===== config.mk =====
export PLATFORM = ihp-sg13g2
export DESIGN_NAME = wr_mem_arbiter
export DESIGN_NICKNAME = d
export VERILOG_FILES = /design/src/rtl/wr_mem_arbiter.sv
export SDC_FILE = /design/constraint.sdc
export NUM_CORES = 1
export LEC_CHECK = 0
export BUFFER_PORTS_ARGS = -buffer_cell sg13g2_buf_1
export CAP_MARGIN = 5
export CORE_MARGIN = 30
export CORE_UTILIZATION = 46
export CTS_BUF_LIST = sg13g2_buf_16
export CTS_CLUSTER_DIAMETER = 50
export DETAILED_ROUTE_END_ITERATION = 8
export PLACE_DENSITY = 0.84
export SYNTH_ARGS = -nofsm -noshare
export SYNTH_HDL_FRONTEND = slang
export SYNTH_SLANG_ARGS = --single-unit

===== constraint.sdc =====
create_clock -name clk_i -period 2.1 [get_ports clk_i]
set_input_delay 0.21 -clock clk_i [delete_from_list [all_inputs] [get_ports clk_i]]
set_output_delay 0.21 -clock clk_i [all_outputs]
set_load 0.01 [all_outputs]

===== src/rtl/wr_mem_arbiter.sv =====
// Round-robin write arbiter: grants one requester at a time a burst of up to BurstLen
// beats into memory, each requester writing through its own auto-incrementing pointer.
module wr_mem_arbiter #(
    parameter int NumReq    = 4,
    parameter int DataWidth = 32,
    parameter int AddrWidth = 32,
    parameter int BurstLen  = 4
) (
    input  logic                        clk_i,
    input  logic                        rst_ni,
    input  logic [NumReq*AddrWidth-1:0] cfg_base_addr_i,
    input  logic [NumReq-1:0]           cfg_load_i,
    input  logic [NumReq*DataWidth-1:0] req_data_i,
    input  logic [NumReq-1:0]           req_valid_i,
    output logic [NumReq-1:0]           req_ready_o,
    output logic [AddrWidth-1:0]        mem_addr_o,
    output logic [DataWidth-1:0]        mem_data_o,
    output logic                        mem_valid_o,
    input  logic                        mem_ready_i,
    output logic [NumReq-1:0]           grant_o,
    output logic                        busy_o
);
    localparam int IdxW = $clog2(NumReq);
    localparam int CntW = $clog2(BurstLen + 1);

    typedef enum logic {IDLE, BURST} state_e;

    state_e               state_q, state_d;
    logic [NumReq-1:0]    grant_q, grant_d;
    logic [IdxW-1:0]      gidx_q, gidx_d;
    logic [IdxW-1:0]      rr_ptr_q, rr_ptr_d;
    logic [CntW-1:0]      cnt_q, cnt_d;
    logic [AddrWidth-1:0] ptr_q [NumReq];
    logic [AddrWidth-1:0] ptr_d [NumReq];
    logic [AddrWidth-1:0] base_arr [NumReq];
    logic [DataWidth-1:0] data_arr [NumReq];
    logic                 beat;
    logic                 found;
    logic [IdxW-1:0]      cand;

    for (genvar k = 0; k < NumReq; k++) begin : g_unpack
        assign base_arr[k] = cfg_base_addr_i[k*AddrWidth +: AddrWidth];
        assign data_arr[k] = req_data_i[k*DataWidth +: DataWidth];
    end

    // NOTE: every signal written here gets a default first, so no path can infer a latch.
    always_comb begin
        busy_o      = (state_q == BURST);
        grant_o     = grant_q;
        mem_valid_o = 1'b0;
        mem_addr_o  = '0;
        mem_data_o  = '0;
        req_ready_o = '0;
        state_d     = state_q;
        grant_d     = grant_q;
        gidx_d      = gidx_q;
        rr_ptr_d    = rr_ptr_q;
        cnt_d       = cnt_q;
        ptr_d       = ptr_q;
        found       = 1'b0;
        cand        = '0;

        if (state_q == BURST) begin
            mem_valid_o = req_valid_i[gidx_q];
            mem_addr_o  = ptr_q[gidx_q];
            mem_data_o  = data_arr[gidx_q];
            req_ready_o = grant_q & {NumReq{mem_ready_i}};
        end
        beat = mem_valid_o & mem_ready_i;

        case (state_q)
            IDLE: begin
                // Search upward from rr_ptr_q, wrapping, for the first valid requester.
                for (int i = 0; i < NumReq; i++) begin
                    cand = IdxW'((int'(rr_ptr_q) + i) % NumReq);
                    if (!found && req_valid_i[cand]) begin
                        found   = 1'b1;
                        gidx_d  = cand;
                        grant_d = NumReq'(1) << cand;
                        state_d = BURST;
                    end
                end
            end
            BURST: begin
                if (beat) begin
                    ptr_d[gidx_q] = ptr_q[gidx_q] + AddrWidth'(1);
                end
                if (!req_valid_i[gidx_q] || (beat && cnt_q == CntW'(BurstLen - 1))) begin
                    state_d  = IDLE;
                    grant_d  = '0;
                    cnt_d    = '0;
                    rr_ptr_d = IdxW'((int'(gidx_q) + 1) % NumReq);
                end else if (beat) begin
                    cnt_d = cnt_q + CntW'(1);
                end
            end
            default: state_d = IDLE;
        endcase

        // A load overrides any increment from a coinciding beat.
        for (int k = 0; k < NumReq; k++) begin
            if (cfg_load_i[k]) begin
                ptr_d[k] = base_arr[k];
            end
        end
    end

    // NOTE: sequential state uses non-blocking assignments so all registers update together.
    // NOTE: the pointer array is reset too, since software relies on pointers starting at zero.
    always_ff @(posedge clk_i) begin
        if (!rst_ni) begin
            state_q  <= IDLE;
            grant_q  <= '0;
            gidx_q   <= '0;
            rr_ptr_q <= '0;
            cnt_q    <= '0;
            for (int k = 0; k < NumReq; k++) begin
                ptr_q[k] <= '0;
            end
        end else begin
            state_q  <= state_d;
            grant_q  <= grant_d;
            gidx_q   <= gidx_d;
            rr_ptr_q <= rr_ptr_d;
            cnt_q    <= cnt_d;
            ptr_q    <= ptr_d;
        end
    end

endmodule


==> results of run 1 <==
## registers in the layout, summed over array words and instances (netlist names)
register and cells:
busy_o 1, ptr_q 128, grant_o 4, gidx_q 2, cnt_q 3, rr_ptr_q 2
## tightest hold or removal path: stages
cell	delay, ns
buf_1	0.05
nand2_1	0.03
o21ai_1	0.04
## timing repair
item                       4_1_cts  5_1_grt
setup endpoints to repair       18       29
pin swaps                        0        3
gates resized for setup          6        6
gates cloned                     0        0
hold buffers                     0        0
hold endpoints to repair         0        0
setup buffers                    0        4
## metal layers
layer   GRT usage  routed length [µm]  vias up
Metal5          0                 148        -
Metal4     0.0145                5680       27
Metal3      0.189               29000      755
Metal2      0.280               28900     5329
Metal1          -                   -     5484
## logic make-up (layout without fill, tap and decap cells)
kind of cell           after synthesis  after routing  synth area share
AO/OA/AOI/OAI                      282            282             0.141
buffers and inverters              156            593            0.0682
multiplexers                        97             97             0.163
other                                1            140          0.000386
XOR/XNOR                            13             13            0.0100
flip-flops                         140            140             0.365
AND/OR/NAND/NOR                    540            540             0.253
## metrics by stage
step	util	hold WS (ns)	cell area [µm²]
2_1_floorplan	-	0.256	19800
3_3_place_gp	0.555	0.265	22400
3_5_place_dp	0.555	0.276	22400
4_1_cts	0.612	0.0377	24700
5_1_grt	0.613	0.0458	24800
6_report	0.613	0.0821	24800
## worst max path at each step
stage	slack (ns)	startpoint	end
2_1_floorplan	0.38	gidx_q[0]	mem_data_o[10]
3_3_place_gp	0.14	gidx_q[1]	ptr_q[29]
3_5_place_dp	0.06	gidx_q[1]	ptr_q[89]
4_1_cts	0.008	gidx_q[1]	mem_data_o[8]
5_1_grt	0.005	gidx_q[0]	ptr_q[83]
6_report	0.05	gidx_q[0]	ptr_q[89]
## cell type report
| type | instances | area (µm²) | share of cell area |
|---|---|---|---|
| clock buffers | 49 | 2220 | 0.0898 |
| flip-flops and latches | 140 | 6860 | 0.277 |
| multi-input cells | 932 | 10600 | 0.430 |
| inverters | 19 | 103 | 0.00418 |
| repair buffers | 513 | 3850 | 0.155 |
| clock inverters | 12 | 65.3 | 0.00264 |
| tie cells | 140 | 1020 | 0.0410 |
## power groups by stage
| stage | logic [mW] | registers, mW | clock network, mW |
|---|---|---|---|
| 2_1_floorplan | 0.851 | 3.87 | 0 |
| 3_3_place_gp | 1.22 | 3.90 | 0 |
| 3_5_place_dp | 1.25 | 3.90 | 0 |
| 4_1_cts | 1.27 | 3.88 | 4.61 |
| 5_1_grt | 1.39 | 3.89 | 4.74 |
| 6_report | 1.29 | 3.88 | 4.62 |
## cells in the final DEF (no fill, tap or decap)
cell type,count
mux2_1,32
nor4_2,4
a21o_1,17
and2_1,106
nand2b_1,30
nor2_1,100
a22oi_1,10
dfrbpq_2,1
dfrbpq_1,139
nand3b_1,14
mux4_1,65
buf_2,21
nand4_1,14
buf_16,49
a221oi_1,1
or2_1,5
nor4_1,11
nor3_2,9
nor3_1,47
and4_2,1
buf_1,484
inv_1,31
or4_1,3
a21oi_1,57
buf_8,3
or3_1,5
and3_1,2
xor2_1,5
and4_1,5
nor2b_1,7
xnor2_1,8
tiehi,140
o21ai_1,197
buf_4,5
nand3_1,39
nand2_1,138
==> metrics, run 1 <==
Clk pwr share 0.472; crit path DAT between 2 and 2.5 ns; CTS buffer count between 40 and 50; crit path buf inv count 2; reg2reg start gidx_q[0]; Worst Max-Slew Pin Slew around 0.59 ns; area share of the largest cell type after synthesis 0.365; post-route ant nets 0; crit path kind reg2reg; Final GP Congestion 0.671; gr usage total 0.118; Core ar. a little over 40000 µm²; Worst-Skew Late Latency roughly 0.30 ns; critical path cell sequence buf_8, mux4_1, nand4_1, or4_1, buf_2, nor3_2, mux2_1, o21ai_1; internal power 7.79 mW; Cell Area, Synth 18800 µm²; Yosys warning count 1; vias in the first global route about 11000; Final nets 2062; via count of the routed design roughly 12000; Slew HR 0.765; Iter 0 DRT Violations around 1000; clk slew on worst S/H paths around 0.02 ns; worst endpoint required time around 2.3 ns; fin cells between 1500 and 2000; peak fanout along the critical path 8; LEAKAGE ~1100 nW; WL final around 64 mm; Min Clock Period, post-route around 2.0 ns; Worst path depth 8; FF-to-FF setup slack around 0.051 ns; power density cells about 400 nW/µm²; post-synthesis sequential area ratio 0.365; post-synthesis sequential element count 140; Final Power about 9.8 mW; Net Sw Power ~2 mW; CP max-delay cell or4_1; antenna fix cells 0; top post-synthesis cells by area dfrbpq_1, mux4_1, o21ai_1; synth cell count leaders o21ai_1, dfrbpq_1, nand2_1; Netlist cell types 34; Peak VDD IR 0.0108 V; Starting Density 0.465; Fmax achieved ~0.49 GHz; RSZ-0062 raised after global routing no; fin crit share 0.976; ys flop type dfrbpq_1; Vias/cell 6.42; gr ovfl total 0; Max H-tree Level 5; hold path startpoint cfg_base_addr_i[45]; Final Worst Setup Slack 0.0508 ns; clock sinks between 100 and 150; slowest stage delay, CP between 0.3 and 0.4 ns; worst hold endpoint ptr_q[77]; post-synth top area cell dfrbpq_1; clk root buf buf_16; layout filler cell count 2041; Combinational Power Share 0.132; Hold Crit Class in2reg; tap cells 0; Slew Viols, Final 0; cell family with most CP delay simple AND/OR/NAND/NOR gates; failing checks fanout limit; number of top-level pins ~340; Die Ht around 260 µm; clock skew between 0.015 and 0.02 ns; Flop pwr share 0.397; Routed WL per cell 35.3 µm; Mapped Cells between 1000 and 1500; clk buf depth 3; RR Endpoint ptr_q[89]; die width between 200 and 300 µm; largest net degree at the start of global routing 17; area delta synth->final 31.8%; Hold Fails Final Rpt 0; placement-stage worst setup slack between 0.05 and 0.06 ns; MaxCap Viol Count 0; # rows between 50 and 60; status finished, violations left; initial antenna violation count 0; First-pass DRT Iterations 4; CP endpoint kind flop; Residual DRC 0; max-fanout violation count 1; I/O Buffers 340; Switching Fraction 0.204; CTS tree done; average cell area after synthesis ~15 µm²; Reg2Reg Depth 8; DP HPWL ~52 mm; top-count cell post-synth o21ai_1; Critical Path Start Type flop; setup violators final 0; Worst Hold Path Cells 3; Setup TNS 0 ns; Post-Place Cells roughly 1700; share of layout cells above drive strength 1 0.0515; first-pass GRT wire length approximately 91 mm; Die Area roughly 69000 µm²
Note: power is estimated with default switching activity, not from simulation.
==> run 2, diff against run 1 <==
--- a/config.mk
+++ b/config.mk
@@ -12,6 +12,7 @@
 export CTS_BUF_LIST = sg13g2_buf_16
 export CTS_CLUSTER_DIAMETER = 50
 export DETAILED_ROUTE_END_ITERATION = 8
+export MAX_ROUTING_LAYER = Metal4
 export PLACE_DENSITY = 0.84
 export SYNTH_ARGS = -nofsm -noshare
 export SYNTH_HDL_FRONTEND = slang
==> metrics, run 2 (synthesis gave the netlist of run 1 again) <==
Metal2 usage 0.281 (was 0.280); clk buf depth 3 (unchanged); max-fanout violation count 1 (unchanged); via count of the routed design 11500 (was 11600); vias in the first global route 11100 (was 11200); clock sinks 140 (unchanged); Final GP Congestion 0.852 (was 0.671); Iter 0 DRT Violations 1024 (was 1008); I/O Buffers 340 (unchanged); power density cells 395 nW/µm² (about the same); RSZ-0062 raised after global routing no (unchanged); Metal3 Use GR 0.189 (about the same); CP endpoint kind flop (unchanged); Vias/cell 6.39 (was 6.42); Critical Path Start Type flop (unchanged); gr ovfl total 0 (unchanged); cts hold-fix bufs 0 (unchanged); CTS buffer count 49 (unchanged); clk slew on worst S/H paths 0.02 ns (about the same); DP HPWL 52.1 mm (unchanged); die width 262 µm (unchanged); fin crit share 0.964 (was 0.976); most frequent cells in the layout buf_1, o21ai_1, tiehi (unchanged); Peak VDD IR 0.0108 V (about the same); # rows 53 (unchanged); Core ar. 40400 µm² (unchanged); Sequential Area 6860 µm² (unchanged); Biggest register ptr_q (unchanged); Min Clock Period, post-route 2.02 ns (was 2.05 ns); setup violators final 0 (unchanged); Setup TNS 0 ns (unchanged); crit path kind reg2reg (unchanged); MaxCap Viol Count 0 (unchanged); Hold Fails Final Rpt 0 (unchanged); Slew Viols, Final 0 (unchanged); Multi-input gate area 10600 µm² (unchanged); Final nets 2061 (was 2062); Hold Crit Class in2reg (unchanged); post-route ant nets 0 (unchanged); crit path DAT 2.18 ns (was 2.21 ns); Metal4 Use GR 0.0137 (was 0.0145); worst endpoint required time 2.26 ns (about the same); clk root buf buf_16 (unchanged); most used cell, CP buf_2; slowest stage delay, CP 0.37 ns (was 0.39 ns); antenna fix cells 0 (unchanged); critical path cell sequence buf_8, mux4_1, nand4_1, buf_2, or4_1, buf_2, nor3_2, mux2_1, o21ai_1 (was buf_8, mux4_1, nand4_1, or4_1, buf_2, nor3_2, mux2_1, o21ai_1); Fmax achieved 0.494 GHz (was 0.488 GHz); status finished, violations left (unchanged); placed cell areas 22400 µm² (unchanged); peak fanout along the critical path 8 (unchanged); Post-Place Cells 1740 (unchanged); Starting Density 0.465 (unchanged); gr usage total 0.163 (was 0.118); Final Power 9.78 mW (was 9.79 mW); layout filler cell count 2040 (was 2041); clock skew 0.0148 ns (was 0.0156 ns); share of layout cells above drive strength 1 0.0516 (was 0.0515); largest net degree at the start of global routing 17 (unchanged); CTS tree done (unchanged); failing checks fanout limit (unchanged); Worst-Skew Late Latency 0.30 ns (about the same); GRT Max-Usage Layer Metal2 (unchanged); CP max-delay cell or4_1 (unchanged); Slew HR 0.750 (was 0.765); LEAKAGE 1150 nW (about the same); Worst Max-Slew Pin Slew 0.627 ns (was 0.590 ns); Routed WL per cell 35.3 µm (about the same); tap cells 0 (unchanged); Max H-tree Level 5 (unchanged); First-pass DRT Iterations 5 (was 4); Residual DRC 0 (unchanged); number of flip-flops in the largest register 128 (unchanged); area delta synth->final 31.8% (about the same); number of top-level pins 341 (unchanged); commonest non-fill, non-tap cell in the layout buf_1 (unchanged); Die Area 68700 µm² (unchanged); Util after Layout 0.613 (about the same); fin cells 1804 (was 1805); Final Cell Area 24800 µm² (about the same); WL final 63.7 mm (about the same); Die Ht 262 µm (unchanged); initial antenna violation count 0 (unchanged); first-pass GRT wire length 90.9 mm (was 90.6 mm)
-- run 2: cell count changes in the layout (fill, tap and decap cells not counted) --
cell | before | now
buf_1 | 484 | 483
buf_4 | 5 | 6
buf_2 | 21 | 20
-- run 2: routing by layer --
metal / vias up / wire (µm)
Metal3: 747 / 29300
Metal1: 5495 / -
Metal4: 0 / 5520
Metal2: 5292 / 28900
Metal5: - / 0
-- run 2: worst max-delay path: cells and delay by family (launching register included) --
kind	cells	cell delay, ns
flip-flops	1	0.23
buffers and inverters	3	0.42
AND/OR/NAND/NOR	3	0.69
AO/OA/AOI/OAI	1	0.10
multiplexers	2	0.47
-- run 2: cell type report --
type | instances | area share
flip-flops and latches | 140 | 0.277
multi-input cells | 932 | 0.430
repair buffers | 512 | 0.155
clock buffers | 49 | 0.0898
inverters | 19 | 0.00418
tie cells | 140 | 0.0410
clock inverters | 12 | 0.00264
-- run 2: report_power, final --
group	internal (mW)	switching, mW
Clock	3.39	1.22
Combinational	0.586	0.702
Sequential	3.81	0.0721
-- run 2: worst paths after layout --
kind	startpoint	end	slack, ns	cells past startpoint
max	gidx_q[0]	ptr_q[89]	0.08	9
min	cfg_base_addr_i[45]	ptr_q[77]	0.08	3
max reg2reg	gidx_q[0]	ptr_q[89]	0.08	9
min reg2reg	cnt_q[2]	cnt_q[2]	0.28	2
-- run 2: timing repair --
action                                  CTS  global route
pin swaps                                 0             3
gates resized for setup                   6             6
endpoints found under the setup margin   18            30
setup buffers                             0             3
-- run 2: stage by stage --
stage          hold slack (ns)  setup slack [ns]
6_report                0.0816            0.0754
5_1_grt                 0.0465           0.00532
4_1_cts                 0.0377           0.00759
3_5_place_dp             0.276            0.0557
3_3_place_gp             0.265             0.143
2_1_floorplan            0.256             0.378
